--- src/rtl/seg7_pkg.sv ---
// Shared 7-segment definitions used by both the display encoder and the
// scan-capture observer, so both ends agree on glyphs by construction.
package seg7_pkg;

   localparam int SEG7_DIGITS = 8;

   // Segment bit positions within out7.
   localparam int SEG_A = 0;
   localparam int SEG_B = 1;
   localparam int SEG_C = 2;
   localparam int SEG_D = 3;
   localparam int SEG_E = 4;
   localparam int SEG_F = 5;
   localparam int SEG_G = 6;

   // Mask covering every segment line; used to flip polarity.
   localparam logic [6:0] SEG7_ALL = (7'b000_0001 << SEG_A) | (7'b000_0001 << SEG_B) |
                                     (7'b000_0001 << SEG_C) | (7'b000_0001 << SEG_D) |
                                     (7'b000_0001 << SEG_E) | (7'b000_0001 << SEG_F) |
                                     (7'b000_0001 << SEG_G);

   // Active-high glyphs for nibbles 0..F.
   localparam logic [6:0] SEG7_HEX [16] = '{
      7'h3F, 7'h06, 7'h5B, 7'h4F, 7'h66, 7'h6D, 7'h7D, 7'h07,
      7'h7F, 7'h6F, 7'h77, 7'h7C, 7'h39, 7'h5E, 7'h79, 7'h71
   };

   // Classification of the digit-enable word at a capture event.
   typedef enum logic [1:0] {
      SCAN_BLANK  = 2'd0,
      SCAN_SINGLE = 2'd1,
      SCAN_MULTI  = 2'd2
   } scan_kind_e;

   // Reverse lookup of an active-high glyph: returns {hit, nibble}.
   function automatic logic [4:0] seg7_decode(input logic [6:0] seg);
      logic [4:0] res;
      res = 5'b0_0000;
      for (int n = 0; n < 16; n++) begin
         res = (seg == SEG7_HEX[n]) ? {1'b1, 4'(n)} : res;
      end
      return res;
   endfunction

endpackage

--- src/rtl/seg7_scan_capture_if.sv ---
// Scanned display lines plus the reassembled-frame results of the observer.
interface seg7_scan_capture_if import seg7_pkg::*; #(
   parameter int DIGITS = SEG7_DIGITS
);
   logic [6:0]          out7;
   logic [DIGITS-1:0]   en_out;
   logic [4*DIGITS-1:0] value;
   logic                frame_valid;
   logic                value_valid;
   logic [DIGITS-1:0]   digit_seen;
   logic                pattern_err;
   logic                enable_err;
   logic [15:0]         frame_count;

   // Display side: drives the scan lines, observes the results.
   modport master (
      output out7, en_out,
      input  value, frame_valid, value_valid, digit_seen,
             pattern_err, enable_err, frame_count
   );

   // Capture side: samples the scan lines, produces the results.
   modport slave (
      input  out7, en_out,
      output value, frame_valid, value_valid, digit_seen,
             pattern_err, enable_err, frame_count
   );
endinterface

--- src/rtl/seg7_stable_det.sv ---
// Input register, polarity normalisation and stability counter. The capture
// strobe marks the single edge on which a dwell becomes SETTLE_CYCLES long.
module seg7_stable_det import seg7_pkg::*; #(
   parameter int DIGITS         = SEG7_DIGITS,
   parameter int SETTLE_CYCLES  = 2,
   parameter bit SEG_ACTIVE_LOW = 1'b1,
   parameter bit EN_ACTIVE_LOW  = 1'b1
) (
   input  logic              Clk,
   input  logic              Reset,
   input  logic [6:0]        out7,
   input  logic [DIGITS-1:0] en_out,
   output logic [6:0]        seg_h,
   output logic [DIGITS-1:0] en_h,
   output logic              capture
);

   localparam logic [3:0]        SETTLE   = 4'(SETTLE_CYCLES);
   localparam logic [6:0]        SEG_FLIP = SEG_ACTIVE_LOW ? SEG7_ALL : 7'h00;
   localparam logic [DIGITS-1:0] EN_FLIP  = EN_ACTIVE_LOW ? {DIGITS{1'b1}} : {DIGITS{1'b0}};

   logic [6:0]        seg_in_s;
   logic [DIGITS-1:0] en_in_s;
   logic              same_s;
   logic              capture_s;
   logic [3:0]        cnt_nx_s;
   logic [3:0]        cnt_r;
   logic [6:0]        seg_r;
   logic [DIGITS-1:0] en_r;

   // The incoming sample is compared with the one already held in the
   // register, so a pattern registered at edge k is captured at edge k+SETTLE.
   assign seg_in_s = out7 ^ SEG_FLIP;
   assign en_in_s  = en_out ^ EN_FLIP;
   assign same_s   = ({seg_in_s, en_in_s} == {seg_r, en_r});

   // Saturating dwell counter; strobe only on the S-1 -> S step.
   always_comb begin
      cnt_nx_s  = cnt_r;
      capture_s = 1'b0;
      if (!same_s) begin
         cnt_nx_s = 4'd0;
      end else if (cnt_r < SETTLE) begin
         cnt_nx_s  = cnt_r + 4'd1;
         capture_s = (cnt_r == (SETTLE - 4'd1));
      end else begin
         cnt_nx_s = cnt_r;
      end
   end

   // Sample register and dwell counter.
   always_ff @(posedge Clk) begin
      if (Reset) begin
         seg_r <= 7'h00;
         en_r  <= {DIGITS{1'b0}};
         cnt_r <= 4'd0;
      end else begin
         seg_r <= seg_in_s;
         en_r  <= en_in_s;
         cnt_r <= cnt_nx_s;
      end
   end

   assign seg_h   = seg_r;
   assign en_h    = en_r;
   assign capture = capture_s;

endmodule

--- src/rtl/seg7_scan_capture.sv ---
// Observer for a multiplexed 7-segment port: decodes each stable digit back
// to a nibble and publishes the reassembled value once every digit is seen.
module seg7_scan_capture import seg7_pkg::*; #(
   parameter int DIGITS         = SEG7_DIGITS,
   parameter int SETTLE_CYCLES  = 2,
   parameter bit SEG_ACTIVE_LOW = 1'b1,
   parameter bit EN_ACTIVE_LOW  = 1'b1
) (
   input  logic               Clk,
   input  logic               Reset,
   seg7_scan_capture_if.slave bus
);

   localparam int IW = (DIGITS > 1) ? $clog2(DIGITS) : 1;
   localparam int CW = $clog2(DIGITS + 1);

   logic [6:0]          seg_h_s;
   logic [DIGITS-1:0]   en_h_s;
   logic                capture_s;
   logic [CW-1:0]       en_cnt_s;
   logic [IW-1:0]       idx_s;
   scan_kind_e          kind_s;
   logic [4:0]          dec_s;

   logic [4*DIGITS-1:0] shadow_nx_s;
   logic [DIGITS-1:0]   seen_nx_s;
   logic [4*DIGITS-1:0] value_nx_s;
   logic                fv_nx_s;
   logic                vv_nx_s;
   logic                pe_nx_s;
   logic                ee_nx_s;
   logic [15:0]         fc_nx_s;

   logic [4*DIGITS-1:0] shadow_r;
   logic [DIGITS-1:0]   seen_r;
   logic [4*DIGITS-1:0] value_r;
   logic                fv_r;
   logic                vv_r;
   logic                pe_r;
   logic                ee_r;
   logic [15:0]         fc_r;

   seg7_stable_det #(
      .DIGITS         (DIGITS),
      .SETTLE_CYCLES  (SETTLE_CYCLES),
      .SEG_ACTIVE_LOW (SEG_ACTIVE_LOW),
      .EN_ACTIVE_LOW  (EN_ACTIVE_LOW)
   ) u_stable (
      .Clk     (Clk),
      .Reset   (Reset),
      .out7    (bus.out7),
      .en_out  (bus.en_out),
      .seg_h   (seg_h_s),
      .en_h    (en_h_s),
      .capture (capture_s)
   );

   assign dec_s = seg7_decode(seg_h_s);

   // Count enabled digits and remember the index of the (last) enabled one.
   always_comb begin
      en_cnt_s = {CW{1'b0}};
      idx_s    = {IW{1'b0}};
      for (int i = 0; i < DIGITS; i++) begin
         if (en_h_s[i]) begin
            en_cnt_s = en_cnt_s + CW'(1);
            idx_s    = IW'(i);
         end else begin
            en_cnt_s = en_cnt_s;
         end
      end
   end

   // Classify the enable word: blanking, one digit, or an illegal overlap.
   always_comb begin
      if (en_cnt_s == CW'(0)) begin
         kind_s = SCAN_BLANK;
      end else if (en_cnt_s == CW'(1)) begin
         kind_s = SCAN_SINGLE;
      end else begin
         kind_s = SCAN_MULTI;
      end
   end

   // Capture-event handling: shadow update, frame completion and error pulses.
   always_comb begin
      shadow_nx_s = shadow_r;
      seen_nx_s   = seen_r;
      value_nx_s  = value_r;
      vv_nx_s     = vv_r;
      fc_nx_s     = fc_r;
      fv_nx_s     = 1'b0;
      pe_nx_s     = 1'b0;
      ee_nx_s     = 1'b0;
      if (capture_s) begin
         case (kind_s)
            SCAN_MULTI: begin
               ee_nx_s = 1'b1;
            end
            SCAN_SINGLE: begin
               if (dec_s[4]) begin
                  shadow_nx_s[{idx_s, 2'b00} +: 4] = dec_s[3:0];
                  seen_nx_s[idx_s]                 = 1'b1;
                  if (&seen_nx_s) begin
                     value_nx_s = shadow_nx_s;
                     fv_nx_s    = 1'b1;
                     vv_nx_s    = 1'b1;
                     fc_nx_s    = fc_r + 16'd1;
                     seen_nx_s  = {DIGITS{1'b0}};
                  end else begin
                     fv_nx_s = 1'b0;
                  end
               end else begin
                  pe_nx_s = 1'b1;
               end
            end
            default: begin
               fv_nx_s = 1'b0;
            end
         endcase
      end else begin
         fv_nx_s = 1'b0;
      end
   end

   // Frame state and registered outputs.
   always_ff @(posedge Clk) begin
      if (Reset) begin
         shadow_r <= {(4*DIGITS){1'b0}};
         seen_r   <= {DIGITS{1'b0}};
         value_r  <= {(4*DIGITS){1'b0}};
         fv_r     <= 1'b0;
         vv_r     <= 1'b0;
         pe_r     <= 1'b0;
         ee_r     <= 1'b0;
         fc_r     <= 16'd0;
      end else begin
         shadow_r <= shadow_nx_s;
         seen_r   <= seen_nx_s;
         value_r  <= value_nx_s;
         fv_r     <= fv_nx_s;
         vv_r     <= vv_nx_s;
         pe_r     <= pe_nx_s;
         ee_r     <= ee_nx_s;
         fc_r     <= fc_nx_s;
      end
   end

   assign bus.value       = value_r;
   assign bus.frame_valid = fv_r;
   assign bus.value_valid = vv_r;
   assign bus.digit_seen  = seen_r;
   assign bus.pattern_err = pe_r;
   assign bus.enable_err  = ee_r;
   assign bus.frame_count = fc_r;

endmodule

--- src/flat_wrapper.sv ---
// flat-port wrapper written by rule: the top's interface ports become plain ports
module seg7_scan_capture_flat import seg7_pkg::*;
#(
   parameter int DIGITS         = SEG7_DIGITS,
   parameter int SETTLE_CYCLES  = 2,
   parameter bit SEG_ACTIVE_LOW = 1'b1,
   parameter bit EN_ACTIVE_LOW  = 1'b1
)
  (Clk, Reset, bus_out7, bus_en_out, bus_value, bus_frame_valid, bus_value_valid, bus_digit_seen, bus_pattern_err, bus_enable_err, bus_frame_count);
  seg7_scan_capture_if #(.DIGITS(DIGITS)) bus_i ();
  input  logic Clk;
  input  logic Reset;
  input wire logic [$bits(bus_i.out7)-1:0] bus_out7;
  input wire logic [$bits(bus_i.en_out)-1:0] bus_en_out;
  output wire logic [$bits(bus_i.value)-1:0] bus_value;
  output wire logic [$bits(bus_i.frame_valid)-1:0] bus_frame_valid;
  output wire logic [$bits(bus_i.value_valid)-1:0] bus_value_valid;
  output wire logic [$bits(bus_i.digit_seen)-1:0] bus_digit_seen;
  output wire logic [$bits(bus_i.pattern_err)-1:0] bus_pattern_err;
  output wire logic [$bits(bus_i.enable_err)-1:0] bus_enable_err;
  output wire logic [$bits(bus_i.frame_count)-1:0] bus_frame_count;
  assign bus_i.out7 = bus_out7;
  assign bus_i.en_out = bus_en_out;
  assign bus_value = bus_i.value;
  assign bus_frame_valid = bus_i.frame_valid;
  assign bus_value_valid = bus_i.value_valid;
  assign bus_digit_seen = bus_i.digit_seen;
  assign bus_pattern_err = bus_i.pattern_err;
  assign bus_enable_err = bus_i.enable_err;
  assign bus_frame_count = bus_i.frame_count;
  seg7_scan_capture #(.DIGITS(DIGITS), .SETTLE_CYCLES(SETTLE_CYCLES), .SEG_ACTIVE_LOW(SEG_ACTIVE_LOW), .EN_ACTIVE_LOW(EN_ACTIVE_LOW)) u_core (.Clk(Clk), .Reset(Reset), .bus(bus_i));
endmodule
--- config.mk ---
export PLATFORM = ihp-sg13g2
export DESIGN_NAME = seg7_scan_capture_flat
export DESIGN_NICKNAME = d
export VERILOG_FILES = /design/src/rtl/seg7_pkg.sv /design/src/rtl/seg7_scan_capture_if.sv /design/src/rtl/seg7_stable_det.sv /design/src/rtl/seg7_scan_capture.sv /design/src/flat_wrapper.sv
export SDC_FILE = /design/constraint.sdc
export NUM_CORES = 1
export LEC_CHECK = 0
export ABC_AREA = 1
export BUFFER_PORTS_ARGS = -buffer_cell sg13g2_buf_4
export CAP_MARGIN = 20
export CORE_MARGIN = 20
export CORE_UTILIZATION = 45
export DETAILED_ROUTE_END_ITERATION = 16
export PLACE_DENSITY_LB_ADDON = 0.25
export SLEW_MARGIN = 30
export SYNTH_ARGS = -nofsm -noshare
export SYNTH_HDL_FRONTEND = slang
export SYNTH_SLANG_ARGS = --single-unit
--- constraint.sdc ---
create_clock -name Clk -period 1.99 [get_ports Clk]
set_input_delay 0.199 -clock Clk [delete_from_list [all_inputs] [get_ports Clk]]
set_output_delay 0.199 -clock Clk [all_outputs]
set_load 0.005 [all_outputs]
Yosys cells after proc, flatten, opt, wreduce, memory -nomap -nowiden
Index checks and enable logic that the tools add are counted.

operators by class
  equality and inequality tests = 21
  muxes and demuxes = 42
  $lt $le $gt $ge = 3
  reductions and logical operators = 9
  bitwise gates (word level) = 7
  $add $sub $neg = 10
  shifts and indexed selects = 2

operators by type and width
  operator                                              number
  == test 7 bit, second input constant                  12
  two-way mux 5 bit                                     16
  bitwise mux 32 bit                                    1
  variable shift 4 x 7 -> 32 bit, first input constant  1
  indexed part select 4 x 7 -> 32 bit                   1
  adder 4 x 1 -> 4 bit, second input constant           7
  two-way mux 4 bit                                     7
  adder 16 x 1 -> 16 bit, second input constant         1
  == test 15 bit                                        1
  == test 7 x 3 -> 1 bit, second input constant         2
  == test 7 x 6 -> 1 bit, second input constant         2
  two-way mux 3 bit                                     4
  AND reduction 11 bit                                  1
  == test 4 x 1 -> 1 bit, second input constant         2
  two-way mux 1 bit                                     8
  two-way mux 2 bit                                     4
  two-way mux 8 bit                                     1
  inverter 8 bit                                        1
  bitwise OR 8 bit                                      1
  AND reduction 8 bit                                   1
  negator 5 -> 7 bit                                    1
  inverter 7 bit                                        1
  logical NOT 4 bit                                     1
  < comparator 3 x 4 -> 1 bit, second input constant    1
  12 further kinds                                      16

storage, ports and cells
  register bits after elaboration = 111
  output and inout port bits = 60
  word-level logic and storage cells = 105
  input bits = 17

Depth between registers and ports, before layout
Gate-level depths: netlist of the first run.

  word-level depth = 21
  gate-level depth with buffers = 19
  mapped depth without buffers = 17

Cells and area by module
A second synthesis of the first run with hierarchy kept.

second synthesis, totals
  cell total of the unflattened synthesis = 750
  area, all modules = 11014.7 um^2

modules (own cells, without submodules)
  module             instances  area each (um^2)  cells an instance  sequential area each (um^2)
  seg7_scan_capture  1          9481.6            667                4507.0
  seg7_stable_det    1          1533.2            83                 930.8

Worst setup path before layout of the first run
No wires, ideal clock.

  path kind = reg-to-reg
  start point = reg u_core.u_stable.en_r[6], in the netlist u_core.u_stable.en_h[6]
  end point = reg u_core.value_r[1], in the netlist u_core.bus.value[1]
  cell stages (with the launch flop) = 18
  data arrival time = 1.446 ns
  library setup time = 0.118 ns
  slack = 0.426 ns
  period minus slack after synthesis = 1.564 ns
  required time = 1.872 ns
  buffers on the path = 3
  path through = dfrbpq_1 -> inv_4 -> nand3_1 -> nor2_1 -> nor3_2 -> nand2_2 -> inv_2 -> nand2_2 -> nand2_2 -> nand2_2 -> a21oi_2 -> nand3_1 -> buf_4 -> nor2_2 -> buf_8 -> buf_8 -> nand3_1 -> nand2_1

on the way
  word-level cells in the longest chain between the ends = 8
  elaborated cells between the ends (all ways) = 23
  classes of those cells = add/sub: 2; order compare: 2; eq/ne: 3; shift: 2; mux: 10; bitwise: 1; reduce/logical: 3

ends and longest elaborated chain
  what                                                                    RTL line                                           source
  start, declared                                                         seg7_stable_det.sv:29                              logic [DIGITS-1:0] en_r;
  start signal, assigned                                                  seg7_stable_det.sv:55                              en_r <= {DIGITS{1'b0}};
  start signal, assigned                                                  seg7_stable_det.sv:59                              en_r <= en_in_s;
  two-way mux 4 bit / two-way mux 3 bit (equally long branches)           seg7_scan_capture.sv:65                            if (en_h_s[i]) begin
  adder 4 x 1 -> 4 bit / two-way mux 3 bit (equally long branches)        seg7_scan_capture.sv:66, seg7_scan_capture.sv:65
  two-way mux 4 bit (tied with other cells)                               seg7_scan_capture.sv:65
  == test 4 x 1 -> 1 bit / logical AND 1 bit (equally long branches)      seg7_scan_capture.sv:78, seg7_scan_capture.sv:103
  two-way mux 2 bit / two-way mux 1 bit (equally long branches)           seg7_scan_capture.sv:78, seg7_scan_capture.sv:103
  two-way mux 2 bit / demux 1 bit (select 3 bit) (equally long branches)  seg7_scan_capture.sv:76, seg7_scan_capture.sv:103
  == test 2 x 1 -> 1 bit / bitwise OR 8 bit (equally long branches)       --
  AND reduction 11 bit (no line)                                          --
  end signal, assigned                                                    seg7_scan_capture.sv:131                           value_r <= {(4*DIGITS){1'b0}};
  end signal, assigned                                                    seg7_scan_capture.sv:140                           value_r <= value_nx_s;
  end, declared                                                           seg7_scan_capture.sv:36                            logic [4*DIGITS-1:0] value_r;

Parallel ways exist; a longest one is shown, timed or not.
A chain may end at the register's enable or synchronous reset.

Final worst setup path of the first run
  start point = reg u_core.u_stable.en_r[6], in the netlist u_core.u_stable.en_h[6]
  end point = reg u_core.fc_r[0], in the netlist u_core.bus.frame_count[0]

on the way
  word-level cells in the longest chain between the ends = 8
  elaborated cells between the ends (all ways) = 19
  classes of those cells = add/sub: 1; order compare: 2; eq/ne: 3; mux: 9; bitwise: 1; reduce/logical: 3

ends and longest elaborated chain
  what                                                                    RTL line                                           source
  two-way mux 4 bit / two-way mux 3 bit (equally long branches)           seg7_scan_capture.sv:65
  adder 4 x 1 -> 4 bit / two-way mux 3 bit (equally long branches)        seg7_scan_capture.sv:66, seg7_scan_capture.sv:65
  two-way mux 4 bit (tied with other cells)                               seg7_scan_capture.sv:65
  == test 4 x 1 -> 1 bit / logical AND 1 bit (equally long branches)      seg7_scan_capture.sv:78, seg7_scan_capture.sv:103
  two-way mux 2 bit / two-way mux 1 bit (equally long branches)           seg7_scan_capture.sv:78, seg7_scan_capture.sv:103
  two-way mux 2 bit / demux 1 bit (select 3 bit) (equally long branches)  seg7_scan_capture.sv:76, seg7_scan_capture.sv:103
  == test 2 x 1 -> 1 bit / bitwise OR 8 bit (equally long branches)       --
  AND reduction 11 bit (no line) (*)                                      --
  end signal, assigned                                                    seg7_scan_capture.sv:145                           fc_r <= fc_nx_s;
  end, declared                                                           seg7_scan_capture.sv:41                            logic [15:0] fc_r;

Mark *: on every way between the ends. The rest lies on a longest branch, timed or not.

==> impl_metrics.tcl, run 1 <==
set metrics [dict create \
    reg2reg_slack_ns 0.17 \
    io_buffer_count 76 \
    status "complete, but fails checks" \
    slew_headroom_pct 89.2 \
    ant_nets 0 \
    synth_largest_area_cell "dfrbpq_1" \
    crit_arrival_ns 2.01 \
    power_leakage_nw 705 \
    syn-instance-count 795 \
    tns_ns 0 \
    setup_viol 0 \
    drt_iter0_drc 278 \
    end_kind "register" \
    peakVddDrop_mv 8.30 \
    tightest_slew_ns 0.272 \
    core_area_um2 24500 \
    n_antenna_cell 0 \
    yosysSeqAreaShare_pct 48.2 \
    rows 41 \
    min-delay-start "bus_out7[5]" \
    cts_sinks 111 \
    metal4_wirelength_um 876 \
    postCtsHoldBufs 0 \
    fin_area_um2 14300 \
    drt-metal2-wl_um 11300 \
    drtPass1Iterations 4 \
    fmax_ghz 0.549 \
    synth_most_common_cell "nor2_1" \
    drv_fanout 1 \
    min_period_ns 1.82 \
    hold-worst-slack_ns 0.0279 \
    area_growth_pct 26.3 \
    numCtsBuffers 17 \
    worstPathRequired_ns 2.18 \
    dp_hpwl_um 17800 \
    grt_first_pass_wirelength_um 35300 \
    maxCapViolCount 0 \
    wl_um 22400 \
    avgSynthCellArea_um2 14.2 \
    startpoint_type "register" \
    dieHeight_um 198 \
    yosysWarnings 1 \
    crit_chain "inv_4 > nand3_1 > nor2_1 > nor3_2 > nand2_2 > inv_2 > nand2_2 > nand2_2 > nand2_2 > a21oi_2 > nand3_1 > buf_4 > inv_4 > buf_8 > buf_2 > nand3_1 > nand2_1 > nor2_1" \
    first_global_vias 5635 \
    synthTopCellsByCount "151 x nor2_1, 111 x dfrbpq_1, 98 x nand2_1" \
    taps 0 \
    place_ws_ns -0.0391 \
    path_clk_slew_ns 0.03 \
    drive_gt1_share_pct 17.7 \
    netlist-cell-type-count 30 \
    reg2reg_to "u_core.bus.frame_count[0]" \
    die_area_um2 39400 \
    hold_viol_final 0 \
    routedWlPerCell_um 21.6 \
    layout.nets 1056 \
    gp_congestion 0.497 \
    grt-ovfl-total 0 \
    syn_area_um2 11300 \
    ys.flop_type "dfrbpq_1" \
    reg2reg_from "u_core.u_stable.en_h[6]" \
    clock_skew_ns 0.00465 \
    min_path_cells 2 \
    clk_latency_ns 0.30 \
    vias 5504 \
    violations "max-fanout violations" \
    fin_ws_ns 0.169 \
    synth.top_cells.by_area "dfrbpq_1 48%, nor2_1 9.7%, nand3_1 6.4%, nand2_1 6.3%, inv_1 4.0%" \
    cts_tree "done" \
    slowest_stage "dfrbpq_1" \
    track_usage_pct 7.78 \
    worst-path-max-fanout 8 \
    initial_core_util_pct 46.1 \
    synth_top_cell_area_share_pct 48.2 \
    route.detailed.drc 0 \
    cp_common_cell "nand2_2" \
    clock_path_buffers 2 \
    slowest_delay_ns 0.26 \
    power.density_nw_per_um2 361 \
    slew_violations 0 \
    r2r_cells 18 \
    h-tree-depth 4 \
    hp-class "in2reg" \
    antenna_found_initial 0 \
    final_util_pct 58.3 \
    ios 77 \
    clockRootBuffer "buf_8" \
    metal3_wirelength_um 10200 \
    placed_area_um2 13200 \
    die_w_um 198 \
    grt_max_degree 17 \
    fin_crit_sh_pct 91.5 \
    avgViaCountPerCell 5.30 \
    whs_endpoint "u_core.u_stable.seg_h[5]" \
    ys_ff_latch 111 \
    crit_type "reg2reg" \
]
[cell type report]
class,instances,area [um^2]
tie,111,806
timing repair buffer,155,1830
inverter,91,523
clock inverter,1,5.44
clock buffer,17,749
multi-input combinational,552,4900
sequential,111,5450
fill,1410,10200
[placed cells by master (no fill, tap or decap), types with 10 or more instances in the layout]
master,synthesis,layout
nor2_1,151,150
tiehi,1,111
dfrbpq_1,111,105
nand2_1,98,96
inv_1,82,83
buf_4,18,83
nand3_1,80,80
buf_1,13,49
a21oi_1,48,46
o21ai_1,32,32
nor2b_1,30,30
nor3_1,25,21
nand2_2,17,19
buf_2,5,19
buf_16,0,16
xnor2_1,14,14
a22oi_1,13,13
nor2_2,10,11
nor3_2,6,10
[worst max-delay path, delay by kind of cell (launching register included)]
kind                   cells  cell delay, ns
AOI/OAI and AO/OA          1            0.08
buffers and inverters      6            0.47
DFF                        1            0.26
and+or+nand+nor           11            0.91
[kinds of logic after synthesis]
kind of cell | Yosys count | synth area share [%]
AND/OR/NAND/NOR | 435 | 32.0
buffers and inverters | 131 | 9.02
flip-flops | 111 | 48.2
AO/OA/AOI/OAI | 96 | 8.05
XOR/XNOR | 21 | 2.70
other | 1 | 0.0643
[how the worst max path moves through the flow]
stage / from / end
6_report: u_core.u_stable.en_h[6] / u_core.bus.frame_count[0]
3_3_place_gp: u_core.u_stable.seg_h[2] / u_core.bus.frame_count[1]
5_1_grt: u_core.u_stable.seg_h[2] / u_core.bus.frame_count[11]
2_1_floorplan: u_core.u_stable.en_h[6] / u_core.bus.value[1]
4_1_cts: u_core.u_stable.seg_h[2] / u_core.shadow_r[28]
3_5_place_dp: u_core.u_stable.seg_h[2] / u_core.bus.frame_count[3]
[power breakdown]
part,switching [W],internal [W]
registers,0.0000150,0.00304
clock network,0.000631,0.00121
logic,0.000174,0.0000843
[state kept, by name, summed over array words and instances (netlist names), 4 cells and up]
| name | cells |
|---|---|
| u_core.u_stable.seg_h | 7 |
| u_core.bus.value | 32 |
| u_core.bus.frame_count | 16 |
| u_core.bus.digit_seen | 8 |
| u_core.u_stable.en_h | 8 |
| u_core.shadow_r | 32 |
| u_core.u_stable.cnt_r | 4 |
[timing repair]
action / CTS / global route
setup buffers: 0 / 11
gates cloned: 0 / 0
gates resized for setup: 1 / 33
setup endpoints to repair: 42 / 88
pin swaps: 0 / 11
hold endpoints to repair: 0 / 0
[metrics by stage]
stage                     power (W)  instances
after floorplan             0.00325        905
after global placement      0.00332       1009
after detailed placement    0.00332       1009
after CTS                   0.00516       1027
after global routing        0.00528       1038
final                       0.00515       1038
[metal layers]
layer | share of wire (%) | vias to the layer above | GRT usage (%)
Metal2 | 51 | 2380 | 18.8
Metal1 | - | 2995 | -
Metal4 | 3.9 | 0 | 0.0455
Metal5 | 0 | - | 0
Metal3 | 45 | 129 | 13.0
(Power assumes the default switching activity.)
==> inputs of run 2 (changes only) <==
--- a/config.mk
+++ b/config.mk
@@ -12,6 +12,7 @@
 export CORE_UTILIZATION = 45
 export DETAILED_ROUTE_END_ITERATION = 16
 export PLACE_DENSITY_LB_ADDON = 0.25
+export RECOVER_POWER = 100
 export SLEW_MARGIN = 30
 export SYNTH_ARGS = -nofsm -noshare
 export SYNTH_HDL_FRONTEND = slang
==> run 2 against run 1 <==
Effect of this change:
- the flow still finishes with violations (max-fanout violations)
- critical path depth fell by 1
- global-route usage unchanged
- register-to-register slack barely moved
- clock skew is essentially flat
- core utilization shrank 0.13 points
- via count up 0.29%
- die area stayed put
- non-clock buffer count is the same
- first-iteration DRC count fell by 4.7%
==> impl_metrics.tcl, run 2 (synthesized netlist as in run 1, its figures left out) <==
set metrics [dict create \
    die_area_um2 39400 \
    die_w_um 198 \
    power.density_nw_per_um2 362 \
    slowest_delay_ns 0.26 \
    worst-path-max-fanout 8 \
    crit_arrival_ns 2.01 \
    startpoint_type "register" \
    ios 77 \
    core_area_um2 24500 \
    drtPass1Iterations 4 \
    wl_um 22600 \
    violations "max-fanout violations" \
    clockRootBuffer "buf_8" \
    maxUsedRoutingLayer "Metal4" \
    final_common_cell "nor2_1" \
    slew_violations 0 \
    cp_num_buf_inv 5 \
    status "complete, but fails checks" \
    metal3_wirelength_um 10300 \
    numCtsBuffers 17 \
    slew_headroom_pct 88.7 \
    route.detailed.drc 0 \
    clock_path_buffers 2 \
    grt_max_degree 17 \
    power_leakage_nw 696 \
    maxCapViolCount 0 \
    grt-ovfl-total 0 \
    reg2reg_slack_ns 0.17 \
    cts_tree "done" \
    h-tree-depth 4 \
    ant_nets 0 \
    grt_first_pass_wirelength_um 35300 \
    initial_core_util_pct 46.1 \
    final_util_pct 58.1 \
    postCtsHoldBufs 0 \
    setup_viol 0 \
    dieHeight_um 198 \
    peakVddDrop_mv 8.30 \
    crit_type "reg2reg" \
    tns_ns 0 \
    cpLargestDelayFamily "simple AND/OR/NAND/NOR gates" \
    fin_crit_sh_pct 91.5 \
    min_period_ns 1.82 \
    io_buffer_count 76 \
    end_kind "register" \
    first_global_vias 5635 \
    gp_congestion 0.497 \
    fmax_ghz 0.549 \
    hold-worst-slack_ns 0.0271 \
    layout.nets 1056 \
    drt_iter0_drc 265 \
    path_clk_slew_ns 0.03 \
    drive_gt1_share_pct 11.7 \
    place_ws_ns -0.0391 \
    worstPathRequired_ns 2.18 \
    fin_ws_ns 0.169 \
    metal4_wirelength_um 613 \
    cp_common_cell "nand2_2" \
    vias 5520 \
    track_usage_pct 7.78 \
    n_antenna_cell 0 \
    crit_chain "inv_4 > nand3_1 > nor2_1 > nor3_2 > nand2_2 > inv_2 > nand2_2 > nand2_2 > nand2_2 > a21oi_2 > nand3_1 > buf_4 > inv_4 > buf_1 > nand3_1 > nand2_1 > nor2_1" \
    power_w 0.00515 \
    dp_hpwl_um 17800 \
    clock_skew_ns 0.00496 \
    taps 0 \
    cts_sinks 111 \
    tightest_slew_ns 0.284 \
    drv_fanout 1 \
    rows 41 \
    clk_latency_ns 0.30 \
    slowest_stage "dfrbpq_1" \
    hp-class "in2reg" \
    n_fill_cell 1412 \
    final_cell_mix "150 x nor2_1, 111 x tiehi, 105 x dfrbpq_1, 98 x nand2_1, 83 x inv_1" \
    avgViaCountPerCell 5.32 \
    antenna_found_initial 0 \
    area_growth_pct 26.0 \
    hold_viol_final 0 \
    routedWlPerCell_um 21.7 \
    drt-metal2-wl_um 11700 \
]
[run 2: changes by cell type in the layout (fill, tap and decap cells not counted), sizes merged]
cell / change
dlygate4sd2: +59
buf: -59
[run 2: final cells by class]
cell class                 instances  area, um^2  area share, %
clock buffer                      17         749           5.27
clock inverter                     1        5.44         0.0383
inverter                          91         523           3.67
multi-input combinational        552        4890           34.4
sequential                       111        5450           38.3
tie                              111         806           5.66
timing repair buffer             155        1800           12.7
[run 2: power by group]
group | switching [W] | internal [W]
Combinational | 0.000175 | 0.0000840
Sequential | 0.0000150 | 0.00304
Clock | 0.000631 | 0.00121
Total | 0.000821 | 0.00433
[run 2: worst paths after layout]
| check | endpoint | from | depth (start not counted) |
|---|---|---|---|
| setup reg to reg | u_core.bus.value[19] | u_core.u_stable.en_h[6] | 17 |
| hold reg to reg | u_core.u_stable.cnt_r[3] | u_core.u_stable.cnt_r[3] | 1 |
| setup / recovery | u_core.bus.value[19] | u_core.u_stable.en_h[6] | 17 |
| hold / removal | u_core.u_stable.seg_h[5] | bus_out7[5] | 2 |
[run 2: per-stage QoR]
step                      instances  cell area, um^2
final                          1038            14200
after detailed placement       1009            13200
after global routing           1038            14200
after CTS                      1027            14000
after floorplan                 905            12100
after global placement         1009            13200
[run 2: layer usage]
| metal | track usage, % | vias to the layer above |
|---|---|---|
| Metal5 | 0 | - |
| Metal4 | 0.0455 | 0 |
| Metal3 | 13.0 | 110 |
| Metal2 | 18.8 | 2419 |
| Metal1 | - | 2991 |
[run 2: repair_timing]
action	CTS	global route
endpoints found under the setup margin	42	88
gates resized for setup	1	33
pin swaps	0	11
setup buffers	0	11
==> inputs of run 3 (changes only) <==
--- a/config.mk
+++ b/config.mk
@@ -5,11 +5,11 @@
 export SDC_FILE = /design/constraint.sdc
 export NUM_CORES = 1
 export LEC_CHECK = 0
-export ABC_AREA = 1
 export BUFFER_PORTS_ARGS = -buffer_cell sg13g2_buf_4
 export CAP_MARGIN = 20
 export CORE_MARGIN = 20
 export CORE_UTILIZATION = 45
+export CTS_CLUSTER_DIAMETER = 80
 export DETAILED_ROUTE_END_ITERATION = 16
 export PLACE_DENSITY_LB_ADDON = 0.25
 export RECOVER_POWER = 100
==> constraint.sdc (replaced) <==
create_clock -name Clk -period 1.99 [get_ports Clk]
set_input_delay 0.199 -clock Clk [delete_from_list [all_inputs] [get_ports Clk]]
set_output_delay 0.199 -clock Clk [all_outputs]
set_load 0.02 [all_outputs]
==> run 3 against run 2 <==
Effect of this change:
- the run still ends with max-fanout violations unresolved
- combinational power down 12%
- final cell count fell by 6.3%
- critical path depth down 6
- clock skew up 0.0072 ns
- synthesized cell count down 7.4%
- clock power is essentially flat
- count of clock-buffer cells in the layout stayed put
- sequential share of layout area increased by 0.55 points
- first-iteration DRC count rose by 2.6%
- global-route usage fell by 0.48 points
- via count decreased by 1.8%
- highest routed layer is now Metal5
==> impl_metrics.tcl, run 3 <==
set metrics [dict create \
    status "complete, but fails checks" \
    violations "max-fanout violations" \
    avgViaCountPerCell 5.57 \
    worst-path-max-fanout 8 \
    h-tree-depth 4 \
    whs_endpoint "u_core.u_stable.en_h[0]" \
    gp_congestion 0.520 \
    path_clk_slew_ns 0.03 \
    fin_area_um2 14000 \
    synth_most_common_cell "dfrbpq_1" \
    hold_viol_final 0 \
    avgSynthCellArea_um2 16.0 \
    r2r_cells 11 \
    track_usage_pct 7.30 \
    syn_area_um2 11800 \
    netlist-cell-type-count 33 \
    layout.nets 991 \
    clockRootBuffer "buf_8" \
    synthTopCellsByCount "111 x dfrbpq_1, 74 x inv_1, 69 x nand3_1" \
    grt-ovfl-total 0 \
    slew_violations 0 \
    ys.flop_type "dfrbpq_1" \
    startpoint_type "register" \
    final_common_cell "buf_1" \
    power.density_nw_per_um2 365 \
    numCtsBuffers 17 \
    final_cell_mix "139 x buf_1, 111 x tiehi, 108 x dfrbpq_1, 75 x inv_1, 69 x nand3_1" \
    die_area_um2 40700 \
    ios 77 \
    min-delay-start "bus_en_out[0]" \
    fmax_ghz 0.537 \
    drtPass1Iterations 4 \
    area_growth_pct 19.0 \
    antenna_found_initial 0 \
    wl_um 22000 \
    clock_skew_ns 0.0122 \
    rows 42 \
    final_util_pct 54.7 \
    yosysSeqAreaShare_pct 46.2 \
    ant_nets 0 \
    min_path_cells 2 \
    synth_largest_area_cell "dfrbpq_1" \
    peakVddDrop_mv 5.98 \
    min_period_ns 1.86 \
    crit_arrival_ns 2.05 \
    clock_path_buffers 2 \
    yosysWarnings 1 \
    slew_headroom_pct 79.1 \
    io_buffer_count 76 \
    hp-class "in2reg" \
    syn-instance-count 736 \
    dieHeight_um 202 \
    setup_viol 0 \
    fin_crit_sh_pct 93.6 \
    reg2reg_to "u_core.bus.value[25]" \
    placed_area_um2 13500 \
    routedWlPerCell_um 22.6 \
    maxCapViolCount 0 \
    tightest_slew_ns 0.524 \
    reg2reg_from "u_core.u_stable.seg_h[6]" \
    drive_gt1_share_pct 6.68 \
    ys_ff_latch 111 \
    power_leakage_nw 784 \
    grt_first_pass_wirelength_um 34800 \
    hold-worst-slack_ns 0.0316 \
    drv_fanout 1 \
    first_global_vias 5488 \
    taps 0 \
    end_kind "register" \
    initial_core_util_pct 46.0 \
    drt_iter0_drc 272 \
    crit_type "reg2reg" \
    core_area_um2 25600 \
    dp_hpwl_um 17100 \
    die_w_um 202 \
    n_antenna_cell 0 \
    synth.top_cells.by_area "dfrbpq_1 46%, mux2_1 5.6%, nand3_1 5.3%, a21o_1 4.4%, a21oi_1 4.3%" \
    cts_sinks 111 \
    vias 5420 \
    synth_top_cell_area_share_pct 46.2 \
    reg2reg_slack_ns 0.13 \
    cts_tree "done" \
    worstPathRequired_ns 2.18 \
    clk_latency_ns 0.31 \
    grt_max_degree 17 \
    route.detailed.drc 0 \
]
-- run 3: how the worst max path moves through the flow --
stage,startpoint,to,slack (ns),cells after the start
6_report,u_core.u_stable.seg_h[6],u_core.bus.value[25],0.13,11
4_1_cts,u_core.u_stable.en_h[2],u_core.shadow_r[3],0.008,9
5_1_grt,u_core.u_stable.seg_h[6],u_core.bus.value[25],-0.02,11
3_3_place_gp,u_core.u_stable.en_h[2],u_core.shadow_r[3],0.08,9
3_5_place_dp,u_core.u_stable.en_h[2],u_core.shadow_r[6],0.05,9
2_1_floorplan,u_core.u_stable.seg_h[2],u_core.shadow_r[20],0.35,11
-- run 3: cell families (layout without fill, tap and decap cells) --
family	count (synthesis)	in the layout	share of synthesized area, %
AO/OA/AOI/OAI	143	143	13.4
buffers and inverters	146	273	10.6
other	1	111	0.0617
XOR/XNOR	21	21	2.59
multiplexers	36	36	5.55
AND/OR/NAND/NOR	278	278	21.6
flip-flops	111	111	46.2
-- run 3: critical path, cell delays in order, from the launching register on --
cell and delay, ns:
dfrbpq_1 0.24, nand3_1 0.19, nor2_1 0.17, o21ai_1 0.10, and4_1 0.11, a221oi_1 0.16, buf_2 0.15, buf_1 0.11
buf_2 0.12, buf_1 0.17, a21o_1 0.15, a21oi_1 0.06
-- run 3: power breakdown --
part / switching [W] / internal (W)
Combinational: 0.000141 / 0.0000868
Clock: 0.000626 / 0.00121
Sequential: 0.0000125 / 0.00303
-- run 3: metal layers --
metal   share of wire [%]  GRT usage, %  wire [um]  vias up
Metal5               0.30             0         65        -
Metal3                 47          12.5      10300       91
Metal2                 51          17.3      11200     2390
Metal1                  -             -          -     2930
Metal4                1.9             0        411        9
-- run 3: cell type report --
| class | instances | area [um^2] |
|---|---|---|
| sequential | 111 | 5440 |
| inverter | 74 | 403 |
| multi-input combinational | 478 | 5080 |
| clock buffer | 17 | 749 |
| timing repair buffer | 181 | 1520 |
| fill | 1481 | 11600 |
| tie | 111 | 806 |
| clock inverter | 1 | 5.44 |
-- run 3: metrics by stage --
step / setup slack [ns] / TNS (ns) / power (W) / instances
6_report: 0.128 / 0 / 0.00511 / 973
5_1_grt: -0.0198 / -0.141 / 0.00526 / 973
4_1_cts: 0.00827 / 0 / 0.00514 / 959
3_5_place_dp: 0.0489 / 0 / 0.00329 / 940
3_3_place_gp: 0.0774 / 0 / 0.00329 / 940
2_1_floorplan: 0.354 / 0 / 0.00324 / 846
-- run 3: what timing repair did --
item	4_1_cts	5_1_grt
hold buffers	0	2
resized for setup	0	15
pin swaps	1	4
setup buffers	1	12
endpoints found under the hold margin	0	2
endpoints found under the setup margin	1	69
